<file path="src/rtl/j1_io_pkg.sv">
// Shared definitions for the J1 I/O responder: register addresses, STAT layout
// and the UART transmitter state encoding.
package j1_io_pkg;

    localparam logic [15:0] ADDR_DATA = 16'h1000;
    localparam logic [15:0] ADDR_STAT = 16'h2000;
    localparam logic [15:0] ADDR_GPIO = 16'h4000;
    localparam logic [15:0] ADDR_TLO  = 16'h8000;
    localparam logic [15:0] ADDR_THI  = 16'h8001;

    localparam int STAT_TX_NOT_FULL = 0;
    localparam int STAT_RX_FULL     = 1;
    localparam int STAT_TX_OVF      = 2;

    typedef enum logic [1:0] {
        TX_IDLE  = 2'd0,
        TX_START = 2'd1,
        TX_DATA  = 2'd2,
        TX_STOP  = 2'd3
    } tx_state_t;

    function automatic logic [15:0] stat_word(input logic tx_ovf,
                                              input logic rx_full,
                                              input logic tx_not_full);
        logic [15:0] w;
        w = '0;
        w[STAT_TX_OVF]      = tx_ovf;
        w[STAT_RX_FULL]     = rx_full;
        w[STAT_TX_NOT_FULL] = tx_not_full;
        return w;
    endfunction

endpackage

</file>
<file path="src/rtl/j1_uart_tx.sv">
// UART transmitter: byte FIFO feeding an 8N1 serialiser. Frames run back to back
// while the FIFO holds data; the serialiser state is exposed on 'state'.
module j1_uart_tx
    import j1_io_pkg::*;
#(
    parameter int CLKS_PER_BIT = 48,
    parameter int TX_DEPTH     = 16
) (
    input  logic       clk,
    input  logic       reset,
    input  logic       push,
    input  logic [7:0] data,
    input  logic       overflow_clr,
    output logic       full,
    output logic       overflow,
    output logic       uart_tx,
    output tx_state_t  state
);

    localparam int AW = $clog2(TX_DEPTH);
    localparam int CW = $clog2(CLKS_PER_BIT);
    localparam logic [CW-1:0] BAUD_LAST = CW'(CLKS_PER_BIT - 1);

    logic [7:0]    mem [TX_DEPTH];
    logic [AW:0]   wr_ptr;
    logic [AW:0]   rd_ptr;
    logic [CW-1:0] baud_cnt;
    logic [2:0]    bit_idx;
    logic [7:0]    shift;
    logic          empty;
    logic          bit_end;
    logic          pop;
    logic          do_push;

    // Pointers carry one extra wrap bit so full and empty are distinguishable.
    assign empty   = (wr_ptr == rd_ptr);
    assign full    = (wr_ptr[AW] != rd_ptr[AW]) && (wr_ptr[AW-1:0] == rd_ptr[AW-1:0]);
    assign bit_end = (state != TX_IDLE) && (baud_cnt == BAUD_LAST);
    assign pop     = !empty && ((state == TX_IDLE) || ((state == TX_STOP) && bit_end));
    assign do_push = push && (!full || pop);

    always_ff @(posedge clk) begin
        if (do_push) begin
            mem[wr_ptr[AW-1:0]] <= data;
        end
    end

    always_ff @(posedge clk) begin
        if (reset) begin
            state    <= TX_IDLE;
            wr_ptr   <= '0;
            rd_ptr   <= '0;
            baud_cnt <= '0;
            bit_idx  <= '0;
            shift    <= '0;
            overflow <= 1'b0;
            uart_tx  <= 1'b1;
        end else begin
            if (do_push) begin
                wr_ptr <= wr_ptr + 1'b1;
            end
            if (pop) begin
                rd_ptr <= rd_ptr + 1'b1;
            end
            // A dropped push in the same cycle as a clear leaves the flag set.
            if (overflow_clr) begin
                overflow <= 1'b0;
            end
            if (push && full && !pop) begin
                overflow <= 1'b1;
            end

            if ((state == TX_IDLE) || bit_end) begin
                baud_cnt <= '0;
            end else begin
                baud_cnt <= baud_cnt + 1'b1;
            end

            case (state)
                TX_IDLE: begin
                    if (pop) begin
                        state   <= TX_START;
                        shift   <= mem[rd_ptr[AW-1:0]];
                        uart_tx <= 1'b0;
                    end
                end
                TX_START: begin
                    if (bit_end) begin
                        state   <= TX_DATA;
                        bit_idx <= '0;
                        uart_tx <= shift[0];
                    end
                end
                TX_DATA: begin
                    if (bit_end) begin
                        if (bit_idx == 3'd7) begin
                            state   <= TX_STOP;
                            uart_tx <= 1'b1;
                        end else begin
                            bit_idx <= bit_idx + 3'd1;
                            shift   <= {1'b0, shift[7:1]};
                            uart_tx <= shift[1];
                        end
                    end
                end
                TX_STOP: begin
                    if (bit_end) begin
                        if (pop) begin
                            state   <= TX_START;
                            shift   <= mem[rd_ptr[AW-1:0]];
                            uart_tx <= 1'b0;
                        end else begin
                            state <= TX_IDLE;
                        end
                    end
                end
                default: state <= TX_IDLE;
            endcase
        end
    end

endmodule

</file>
<file path="src/rtl/j1_io_port.sv">
// J1 I/O bus responder: decodes io_rd/io_wr cycles into UART TX, RX holding
// register, GPIO latch and a 32-bit tick counter with a coherent high-half shadow.
module j1_io_port
    import j1_io_pkg::*;
#(
    parameter int CLKS_PER_BIT = 48,
    parameter int TX_DEPTH     = 16
) (
    input  logic        clk,
    input  logic        reset,
    input  logic        io_rd,
    input  logic        io_wr,
    input  logic [15:0] mem_addr,
    input  logic [15:0] dout,
    output logic [15:0] io_din,
    output logic        uart_tx,
    input  logic [7:0]  rx_data,
    input  logic        rx_valid,
    output logic        rx_ready,
    output logic [7:0]  gpio
);

    logic [31:0] ticks;
    logic [15:0] ticks_hi_shadow;
    logic [7:0]  rx_byte;
    logic        rx_full;
    logic        tx_full;
    logic        tx_overflow;
    logic [15:0] rd_data;
    logic        tx_push;
    logic        tx_ovf_clr;
    tx_state_t   tx_state_unused;
    logic [7:0]  dout_hi_unused;

    assign tx_push        = io_wr && (mem_addr == ADDR_DATA);
    assign tx_ovf_clr     = io_wr && (mem_addr == ADDR_STAT);
    assign dout_hi_unused = dout[15:8];

    j1_uart_tx #(
        .CLKS_PER_BIT(CLKS_PER_BIT),
        .TX_DEPTH    (TX_DEPTH)
    ) u_tx (
        .clk         (clk),
        .reset       (reset),
        .push        (tx_push),
        .data        (dout[7:0]),
        .overflow_clr(tx_ovf_clr),
        .full        (tx_full),
        .overflow    (tx_overflow),
        .uart_tx     (uart_tx),
        .state       (tx_state_unused)
    );

    // Read mux sees only registered state, so a same-cycle write never leaks in.
    always_comb begin
        rd_data = '0;
        case (mem_addr)
            ADDR_DATA: rd_data = rx_full ? {8'h00, rx_byte} : 16'h0000;
            ADDR_STAT: rd_data = stat_word(tx_overflow, rx_full, !tx_full);
            ADDR_GPIO: rd_data = {8'h00, gpio};
            ADDR_TLO:  rd_data = ticks[15:0];
            ADDR_THI:  rd_data = ticks_hi_shadow;
            default:   rd_data = '0;
        endcase
    end

    // RX handshake: a byte transfers on any cycle with rx_valid && rx_ready;
    // rx_ready then stays low until the core reads DATA, freeing the slot next cycle.
    assign rx_ready = !rx_full;

    always_ff @(posedge clk) begin
        if (reset) begin
            io_din          <= '0;
            gpio            <= '0;
            rx_byte         <= '0;
            rx_full         <= 1'b0;
            ticks           <= '0;
            ticks_hi_shadow <= '0;
        end else begin
            ticks <= ticks + 32'd1;
            if (io_rd) begin
                io_din <= rd_data;
            end
            if (io_rd && (mem_addr == ADDR_TLO)) begin
                ticks_hi_shadow <= ticks[31:16];
            end
            if (io_wr && (mem_addr == ADDR_GPIO)) begin
                gpio <= dout[7:0];
            end
            if (io_rd && (mem_addr == ADDR_DATA)) begin
                rx_full <= 1'b0;
            end
            if (rx_valid && rx_ready) begin
                rx_byte <= rx_data;
                rx_full <= 1'b1;
            end
        end
    end

endmodule

</file>
<file path="config.mk">
export PLATFORM = ihp-sg13g2
export DESIGN_NAME = j1_io_port
export DESIGN_NICKNAME = d
export VERILOG_FILES = /design/src/rtl/j1_io_pkg.sv /design/src/rtl/j1_uart_tx.sv /design/src/rtl/j1_io_port.sv
export SDC_FILE = /design/constraint.sdc
export NUM_CORES = 1
export LEC_CHECK = 0
export BUFFER_PORTS_ARGS = -buffer_cell sg13g2_buf_1
export CORE_UTILIZATION = 30
export CTS_BUF_LIST = sg13g2_buf_8
export DETAILED_ROUTE_END_ITERATION = 8
export HOLD_SLACK_MARGIN = 0.06
export PLACE_DENSITY_LB_ADDON = 0.2
export RECOVER_POWER = 100
export SLEW_MARGIN = 20
export SYNTH_ARGS = -nofsm -noshare
export SYNTH_HDL_FRONTEND = slang
export SYNTH_HIERARCHICAL = 1
export SYNTH_SLANG_ARGS = --single-unit
export TNS_END_PERCENT = 10
</file>
<file path="constraint.sdc">
create_clock -name clk -period 3.9 [get_ports clk]
set_input_delay 0 -clock clk [delete_from_list [all_inputs] [get_ports clk]]
set_output_delay 0 -clock clk [all_outputs]
set_load 0.02 [all_outputs]
</file>
### Word-level counts from Yosys, hierarchy flattened

Memory sizes are Yosys's and may differ from the RTL's. A register that Yosys moved wholly into a read port is not among the register bits.
Cells that the tools add are included.

* register bits: 112
* bits in latches: 0
* RAM bits: 128
* bits in read-only memories: 0
* input port bits: 45
* output and inout port bits: 26
* word-level logic and storage cells: 102
* memories kept: 1

* add/subtract/negate cells: 5
* $mul: 0
* divide/modulo/power cells: 0
* order comparisons: 0
* eq/ne operators: 19
* shifts and indexed selects: 0
* muxes and demuxes: 32
* bitwise logic cells: 0
* reductions and logical operators: 31

Memories
* u_tx.mem: depth 16, bits a word 8, read ports 1, clocked after Yosys merged registers in 1, wr ports 1, RTL line j1_uart_tx.sv:24 `logic [7:0] mem [TX_DEPTH];`

Operators with widths (number)
* one-hot mux 16 bit (5 select lines): 1
* 2-to-1 mux 8 bit: 5
* adder 32 x 1 -> 32 bit, second input constant: 1
* equality test 16 bit, second input constant: 2
* one-hot mux 8 bit (3 select lines): 1
* equality test 16 x 13 -> 1 bit, second input constant: 1
* equality test 16 x 14 -> 1 bit, second input constant: 1
* equality test 16 x 15 -> 1 bit, second input constant: 1
* logical AND 1 bit: 13
* 2-to-1 mux 1 bit: 12
* adder 5 x 1 -> 5 bit, second input constant: 2
* 2-to-1 mux 2 bit: 5
* inequality test 2 x 1 -> 1 bit, second input constant: 5
* 2-to-1 mux 3 bit: 3
* 2-to-1 mux 4 bit: 2
* one-hot mux 2 bit (4 select lines): 1
* AND reduction 4 bit: 2
* nonzero test 2 bit: 4
* adder 6 x 1 -> 6 bit, second input constant: 1
* equality test 6 bit, second input constant: 1
* one-hot mux 3 bit (2 select lines): 1
* equality test 5 bit: 1
* AND reduction 5 bit: 1
* equality test 2 bit, second input constant: 2
* 13 further kinds: 18

### Logic depth before layout (Yosys ltp)

Gate-level depths: netlist of the first run.

* depth in word-level cells: 9
* mapped depth: 10
* gate-level depth less buffers: 8

### Modules after synthesis

The synthesis of the first run kept the hierarchy.

By module, submodules not included
* j1_uart_tx: times used 1, cells an instance 602, area each 14725.6 um^2, sequential area each 7985.2 um^2
* j1_io_port: times used 1, cells an instance 432, area each 7332.0 um^2, sequential area each 3968.1 um^2

### Worst setup path after synthesis of the first run

No wires, ideal clock.

* kind: input -> register
* start point: input mem_addr[8]
* end point: memory u_tx.mem[3][0]
* setup time: 0.122 ns
* arrival: 1.353 ns
* required time: 3.778 ns
* setup slack: 2.425 ns
* stages: 8
* buffers on the path: 1
* path through: nor4_2 -> and4_1 -> nor2b_1 -> inv_1 -> nor3_1 -> and4_2 -> buf_4 -> mux2_1

* longest elaborated chain between the ends: 5

RTL lines
* start, declared: RTL line j1_io_port.sv:13 `input logic [15:0] mem_addr,`
* equality test 16 x 13 -> 1 bit: RTL line j1_io_port.sv:35 `assign tx_push = io_wr && (mem_addr == ADDR_DATA);`
* logical AND 1 bit: RTL line j1_io_port.sv:35
* net tx_push: RTL line j1_io_port.sv:30 `logic tx_push;`
* logical AND 1 bit: RTL line j1_uart_tx.sv:40 `assign do_push = push && (!full || pop);`
* 2-to-1 mux 1 bit: RTL line j1_uart_tx.sv:43 `if (do_push) begin`
* 2-to-1 mux 1 bit (not written as such): RTL line j1_uart_tx.sv:44 `mem[wr_ptr[AW-1:0]] <= data;`
* end, declared: RTL line j1_uart_tx.sv:24

The timed path passes the listed nets, and every way through them passes these cells.

### Worst setup path after layout of the first run

* start point: input mem_addr[4]
* end point: memory u_tx.mem[9][5]

Same word-level chain as after synthesis.

==> impl_metrics.tcl, run 1 <==
set metrics [dict create \
    status "complete, no violations" \
    first_pass_iters 5 \
    path_common_cell "nand2_1" \
    comb_power_share_pct 8.0 \
    drive_above_1_share_pct 3.56 \
    peakVddDrop_mv 2.53 \
    relSlewSlack_pct 61.8 \
    ys_ff_latch 244 \
    grt_pass1_vias 8726 \
    antenna_left 0 \
    internal-power_w 0.00448 \
    hp-start "mem_addr[13]" \
    via_per_inst 5.84 \
    worst-path-buf-inv 3 \
    initial_utilization_pct 30.4 \
    hold_class "in -> reg" \
    power_switching_w 0.000882 \
    drv_slew 0 \
    dp_hpwl_um 29400 \
    clk_pin_slew_ps 30 \
    grt_overflow 0 \
    place_area_um2 23800 \
    cts_buffer_depth 3 \
    htree_num_levels 3 \
    fill_cells 4602 \
    required_ps 4060 \
    vias 8198 \
    yosys.area.top_type "dfrbpq_1" \
    power_frac_seq_pct 65.5 \
    synth.area.top_cells "dfrbpq_1, mux2_1, mux4_1" \
    grt_use_metal2_pct 13.7 \
    cp_max_fo 8 \
    cp_slowest_stage_delay_ps 770 \
    insertion_delay_ps 280 \
    ioPinCount 71 \
    grt_use_metal3_pct 9.29 \
    fmax_mhz 399 \
    yosys_warnings 4 \
    p_leak_nw 3070 \
    cp.arrival_ps 2670 \
    period_share_pct 64.3 \
    avgSynthCellArea_um2 21.3 \
    antenna_found_initial 0 \
    drt_iter0_drc 353 \
    num_tap_cells 0 \
    ys_dominant_reg_cell "dfrbpq_1" \
    synthTopCellsByCount "dfrbpq_1, mux2_1, a21oi_1" \
    antenna_cells 0 \
    setup_viol 0 \
    synth_top_area_share_pct 54.2 \
    slowest_stage "nor3_1" \
    area_growth_pct 14.4 \
    die_w_um 306 \
    synth-seq-area-share_pct 54.2 \
    cts_tree "built" \
    criticalPathCategory "in -> reg" \
    fin_hold_ws_ps 118 \
    min_period_ps 2510 \
    r2r_start "u_tx/baud_cnt[0]" \
    max_cap_viol_count 0 \
    synth_cells 1034 \
    post-route-cell-area_um2 25200 \
    cts_buffers 40 \
    place.gp.congestion 0.454 \
    cts-root-buf "buf_8" \
    dieArea_um2 93700 \
    synth.distinct_cells 37 \
    syn_area_um2 22100 \
    drc 0 \
    wl_per_cell_um 28.6 \
    routed_wl_um 40200 \
    place.port_buffers 62 \
    core_um2 72700 \
    end_kind "flip-flop" \
    hold_viol 0 \
    synth.most_common_cell "dfrbpq_1" \
    track_usage_pct 5.66 \
    fin_util_pct 34.7 \
    grt_max_degree 9 \
    dpl_worst_slack_ps 1500 \
    setup_slack_ps 1390 \
    die_h_um 306 \
    clockPowerShare_pct 26.5 \
    path_cells "dlygate4sd3_1, buf_1, nor4_1, nand2_1, nor2b_1, inv_1, nor2_1, nand2_1, nor3_1, mux2_1" \
    grt_pass1_wl_um 62000 \
    use_metal4_pct 0.0317 \
    nets 1449 \
    crit_family "simple AND/OR/NAND/NOR gates" \
    tns_ps 0 \
    worst_pin_slew_ps 959 \
    final.setup_skew_ps 11.7 \
    startpoint "mem_addr[4]" \
    swShare_pct 16.4 \
    top_usage_layer "Metal2" \
    power_density_nw_per_um2 213 \
    drv_fanout 0 \
    rsz0062_at_grt "false" \
    cp-start-kind "primary input" \
    rows 71 \
    clock_sinks 244 \
]
layout by cell type, fill, tap and decap left out:
cell	synthesis	final
a21o_1	1	1
a21oi_1	69	69
a21oi_2	1	1
a221oi_1	19	19
a22oi_1	3	3
and2_1	16	16
and3_1	13	13
and4_1	7	9
buf_1	47	144
buf_8	16	41
dfrbpq_1	244	244
dlygate4sd3_1	0	30
inv_1	19	19
inv_4	0	1
mux2_1	176	176
mux2_2	2	2
mux4_1	26	26
nand2_1	68	68
nand2_2	2	2
nand2b_1	18	18
nand3_1	36	36
nand3b_1	4	4
nand4_1	20	20
nor2_1	59	59
nor2b_1	18	18
nor2b_2	1	1
nor3_1	21	21
nor4_1	5	8
nor4_2	5	2
o21ai_1	34	34
or2_1	2	2
or3_1	10	10
tiehi	2	244
xnor2_1	15	15
xor2_1	28	28
layer usage:
layer	wire length, um	share of wire (%)
Metal2	21600	54
Metal3	17900	45
Metal4	598	1.5
Metal5	22	0.055
final timing paths:
| path | to | slack [ps] | depth (start not counted) |
|---|---|---|---|
| worst max register to register | u_tx/mem[8][7] | 1550 | 5 |
| worst min register to register | io_din[8] | 300 | 2 |
| worst min-delay path | u_tx/overflow | 120 | 6 |
| worst max-delay path | u_tx/mem[9][5] | 1390 | 10 |
cells by family after synthesis:
group | after synthesis | synth area share (%)
AND/OR/NAND/NOR | 307 | 12.8
AO/OA/AOI/OAI | 127 | 5.76
other | 2 | 0.0658
XOR/XNOR | 43 | 2.83
flip-flops | 244 | 54.2
buffers and inverters | 107 | 5.22
multiplexers | 204 | 19.1
timing repair:
item	CTS	global route
resized for setup	0	0
setup buffers	0	0
endpoints found under the hold margin	38	0
hold buffers	30	0
final cells by class:
cell class / count / area, um2 / area share [%]
Clock buffer: 41 / 967 / 3.83
Inverter: 19 / 103 / 0.410
Sequential cell: 244 / 12000 / 47.4
Multi-Input combinational cell: 681 / 8900 / 35.3
Timing Repair Buffer: 174 / 1530 / 6.08
Tie cell: 244 / 1770 / 7.02
Clock inverter: 1 / 10.9 / 0.0431
registers in the layout, summed over array words and instances (netlist names), 6 cells and up, named ones only:
signal and cells:
u_tx/mem 128, ticks 32, io_din 16, ticks_hi_shadow 16, gpio 8, rx_byte 8, u_tx/shift 8, u_tx/baud_cnt 6
worst register-to-register path, stage delays in order (launching register included):
cell	delay [ps]
dfrbpq_1	220
and4_1	250
nand4_1	380
nand4_1	260
nand4_1	790
mux2_2	330
through the flow:
stage	cells	total power, W
2_1_floorplan	1276	0.00388
3_3_place_gp	1332	0.00396
3_5_place_dp	1332	0.00396
4_1_cts	1404	0.00540
5_1_grt	1404	0.00554
6_report	1404	0.00537
power by group through the flow:
| stage | registers [W] | logic [W] | clock network [W] |
|---|---|---|---|
| floorplan | 0.00353 | 0.000352 | 0 |
| global placement | 0.00355 | 0.000412 | 0 |
| detailed placement | 0.00355 | 0.000413 | 0 |
| CTS | 0.00352 | 0.000431 | 0.00146 |
| global route | 0.00352 | 0.000469 | 0.00156 |
| finish | 0.00351 | 0.000432 | 0.00142 |
Power figures use the tool's default switching activity.
==> inputs of run 2 (changes only) <==
--- a/config.mk
+++ b/config.mk
@@ -5,6 +5,7 @@
 export SDC_FILE = /design/constraint.sdc
 export NUM_CORES = 1
 export LEC_CHECK = 0
+export ABC_AREA = 1
 export BUFFER_PORTS_ARGS = -buffer_cell sg13g2_buf_1
 export CORE_UTILIZATION = 30
 export CTS_BUF_LIST = sg13g2_buf_8
==> constraint.sdc (replaced) <==
create_clock -name clk -period 2.55 [get_ports clk]
set_input_delay 0 -clock clk [delete_from_list [all_inputs] [get_ports clk]]
set_output_delay 0 -clock clk [all_outputs]
set_load 0.02 [all_outputs]
==> run 2 against run 1 <==
Clock power up 54%. Die area increased by 3.9%. Non-clock buffer count increased by 18. Utilization rose by 0.094 points. Critical path type is now reg -> reg. Critical endpoint is now ticks[27].
==> impl_metrics.tcl, run 2 <==
set metrics [dict create \
    layout_common_cells "nand2_1, dfrbpq_1, tiehi, buf_1, nand2_2" \
    final.setup_skew_ps 8.92 \
    first_pass_iters 5 \
    drive_above_1_share_pct 10.6 \
    htree_num_levels 3 \
    cp.arrival_ps 2460 \
    r2r_cells 15 \
    fmax_mhz 432 \
    routed_wl_um 47000 \
    synthXorXnorAreaFrac_pct 0.693 \
    synth.area.mux_share_pct 0 \
    grt_pass1_vias 10700 \
    end_kind "flip-flop" \
    period_share_pct 90.8 \
    syn_area_um2 23000 \
    worst_pin_slew_ps 486 \
    dp_hpwl_um 36200 \
    p_leak_nw 3140 \
    synth.area.top_cells "dfrbpq_1, nand2_1, nand2_2" \
    nets 1941 \
    area_growth_pct 13.8 \
    r2r_start "ticks[0]" \
    hold_class "in -> reg" \
    power_frac_seq_pct 68.1 \
    status "complete, no violations" \
    dieArea_um2 97400 \
    swShare_pct 15.7 \
    r2r-end "ticks[27]" \
    wl_per_cell_um 24.8 \
    synth_comb_area_leader "simple AND/OR/NAND/NOR gates" \
    relSlewSlack_pct 80.6 \
    cts_tree "built" \
    hold_viol 0 \
    final-seq-area_um2 12000 \
    cp_slowest_stage_delay_ps 220 \
    tns_ps 0 \
    grt_overflow 0 \
    grt_max_degree 9 \
    fill_cells 4968 \
    cp_max_fo 4 \
    fin_hold_ws_ps 119 \
    synth.most_common_cell "nand2_1" \
    clk_pin_slew_ps 30 \
    antenna_left 0 \
    min_period_ps 2320 \
    hold_depth 6 \
    criticalPathCategory "reg -> reg" \
    drc 0 \
    r2r_slack_ps 230 \
    required_ps 2700 \
    initial_utilization_pct 30.6 \
    drv_fanout 0 \
    peakVddDrop_mv 13.3 \
    final_common_cell "nand2_1" \
    largest_reg_flops 128 \
    clockPowerShare_pct 28.3 \
    die_w_um 312 \
    setup_viol 0 \
    grt_pass1_wl_um 72800 \
    comb_power_share_pct 3.6 \
    max_cap_viol_count 0 \
    cp-start-kind "flip-flop" \
    synth-compound-area-share_pct 9.93 \
    synth.distinct_cells 31 \
    vias 10300 \
    synth_cells 1525 \
    yosys.area.top_type "dfrbpq_1" \
    internal-power_w 0.00650 \
    ys_dominant_reg_cell "dfrbpq_1" \
    insertion_delay_ps 290 \
    drv_slew 0 \
    ys_ff_latch 244 \
    path_cells "nand2_2, nor3_2, nand4_1, nor3_2, nand4_1, buf_2, nor3_2, nand4_1, buf_4, nor3_2, nand4_1, buf_1, nor3_1, nor2_1, nor3_1" \
    ioPinCount 71 \
    synth-seq-area-share_pct 51.9 \
    track_usage_pct 6.35 \
    cts-root-buf "buf_8" \
    antenna_cells 0 \
    slowest_stage "dfrbpq_1" \
    yosys.area_share.simple_pct 29.3 \
    hp-start "mem_addr[1]" \
    antenna_found_initial 0 \
    synth_top_area_share_pct 51.9 \
    cts_resized 0 \
    via_per_inst 5.42 \
    cts_buffers 40 \
    die_h_um 312 \
    place.port_buffers 62 \
    yosys_warnings 4 \
    drt_iter0_drc 376 \
    min_to "io_din[15]" \
    power_switching_w 0.00121 \
    synthTopCellsByCount "nand2_1, dfrbpq_1, nand2_2" \
    num_tap_cells 0 \
    power_density_nw_per_um2 294 \
    multi_input_area_um2 9190 \
    core_um2 75200 \
    cts_buffer_depth 3 \
    clock_sinks 244 \
    place.gp.congestion 0.443 \
    avgSynthCellArea_um2 15.1 \
    rows 72 \
]
==> run 2: cell types whose count changed after synthesis, moves of 12 or more <==
| cell | change |
|---|---|
| nand2_1 | +272 |
| mux2_1 | -176 |
| nand2_2 | +136 |
| inv_1 | +110 |
| o21ai_1 | +63 |
| a21oi_1 | +59 |
| nand3_1 | +46 |
| mux4_1 | -26 |
| xor2_1 | -26 |
| nand2b_1 | +23 |
| nor3_1 | +19 |
| a221oi_1 | -17 |
| a22oi_1 | +17 |
| and3_1 | -12 |
==> run 2: per-stage QoR <==
step	worst slack [ps]	instances	cell area (um2)	utilization [%]	total power, W
finish	235	1896	26200	34.8	0.00771
global route	-3.56	1896	26200	34.8	0.00795
CTS	114	1893	26200	34.8	0.00777
detailed placement	123	1830	24900	33.1	0.00556
global placement	187	1830	24900	33.1	0.00556
floorplan	490	1767	24800	-	0.00548
==> run 2: per-layer routing <==
layer / wire (um) / GRT usage [%] / vias to the layer above
Metal2: 25000 / 15.3 / 4611
Metal3: 21200 / 10.5 / 102
Metal5: 0 / 0 / -
Metal4: 835 / 0.0391 / 0
Metal1: - / - / 5566
==> run 2: area by class of cell <==
| class | count | share of cell area, % |
|---|---|---|
| Multi-Input combinational cell | 1042 | 35.1 |
| Clock buffer | 41 | 3.69 |
| Inverter | 132 | 2.76 |
| Timing Repair Buffer | 192 | 6.08 |
| Tie cell | 244 | 6.76 |
| Clock inverter | 1 | 0.0415 |
| Sequential cell | 244 | 45.6 |
==> run 2: cells by family (layout without fill, tap and decap cells) <==
group | count (synthesis) | count (layout)
and+or+nand+nor | 784 | 784
AOI/OAI and AO/OA | 247 | 247
other | 2 | 244
DFF | 244 | 244
buffers and inverters | 237 | 366
xor gates and xnor gates | 11 | 11
==> run 2: power by group through the flow <==
stage / sequential (W) / combinational [W] / clock (W)
2_1_floorplan: 0.00530 / 0.000183 / 0
3_3_place_gp: 0.00530 / 0.000255 / 0
3_5_place_dp: 0.00530 / 0.000255 / 0
4_1_cts: 0.00525 / 0.000277 / 0.00224
5_1_grt: 0.00525 / 0.000318 / 0.00239
6_report: 0.00525 / 0.000276 / 0.00219
==> run 2: how the worst max path moves through the flow <==
stage | startpoint | endpoint | slack, ps | depth (start not counted)
2_1_floorplan | ticks[0] | ticks[29] | 490 | 14
3_3_place_gp | ticks[0] | ticks[29] | 190 | 14
3_5_place_dp | ticks[0] | ticks[29] | 120 | 14
4_1_cts | ticks[0] | ticks[29] | 110 | 14
5_1_grt | ticks[0] | ticks[29] | -4 | 16
6_report | ticks[0] | ticks[27] | 230 | 15
==> run 2: worst max-delay path: cells and delay by family (launching register included) <==
kind,cells,cell delay (ps)
buffers and inverters,3,370
DFF,1,220
and+or+nand+nor,12,1600
==> run 2: timing repair <==
action                     CTS  global route
hold buffers                21             0
hold endpoints to repair    34             0
setup buffers                0             3
setup endpoints to repair    0             7
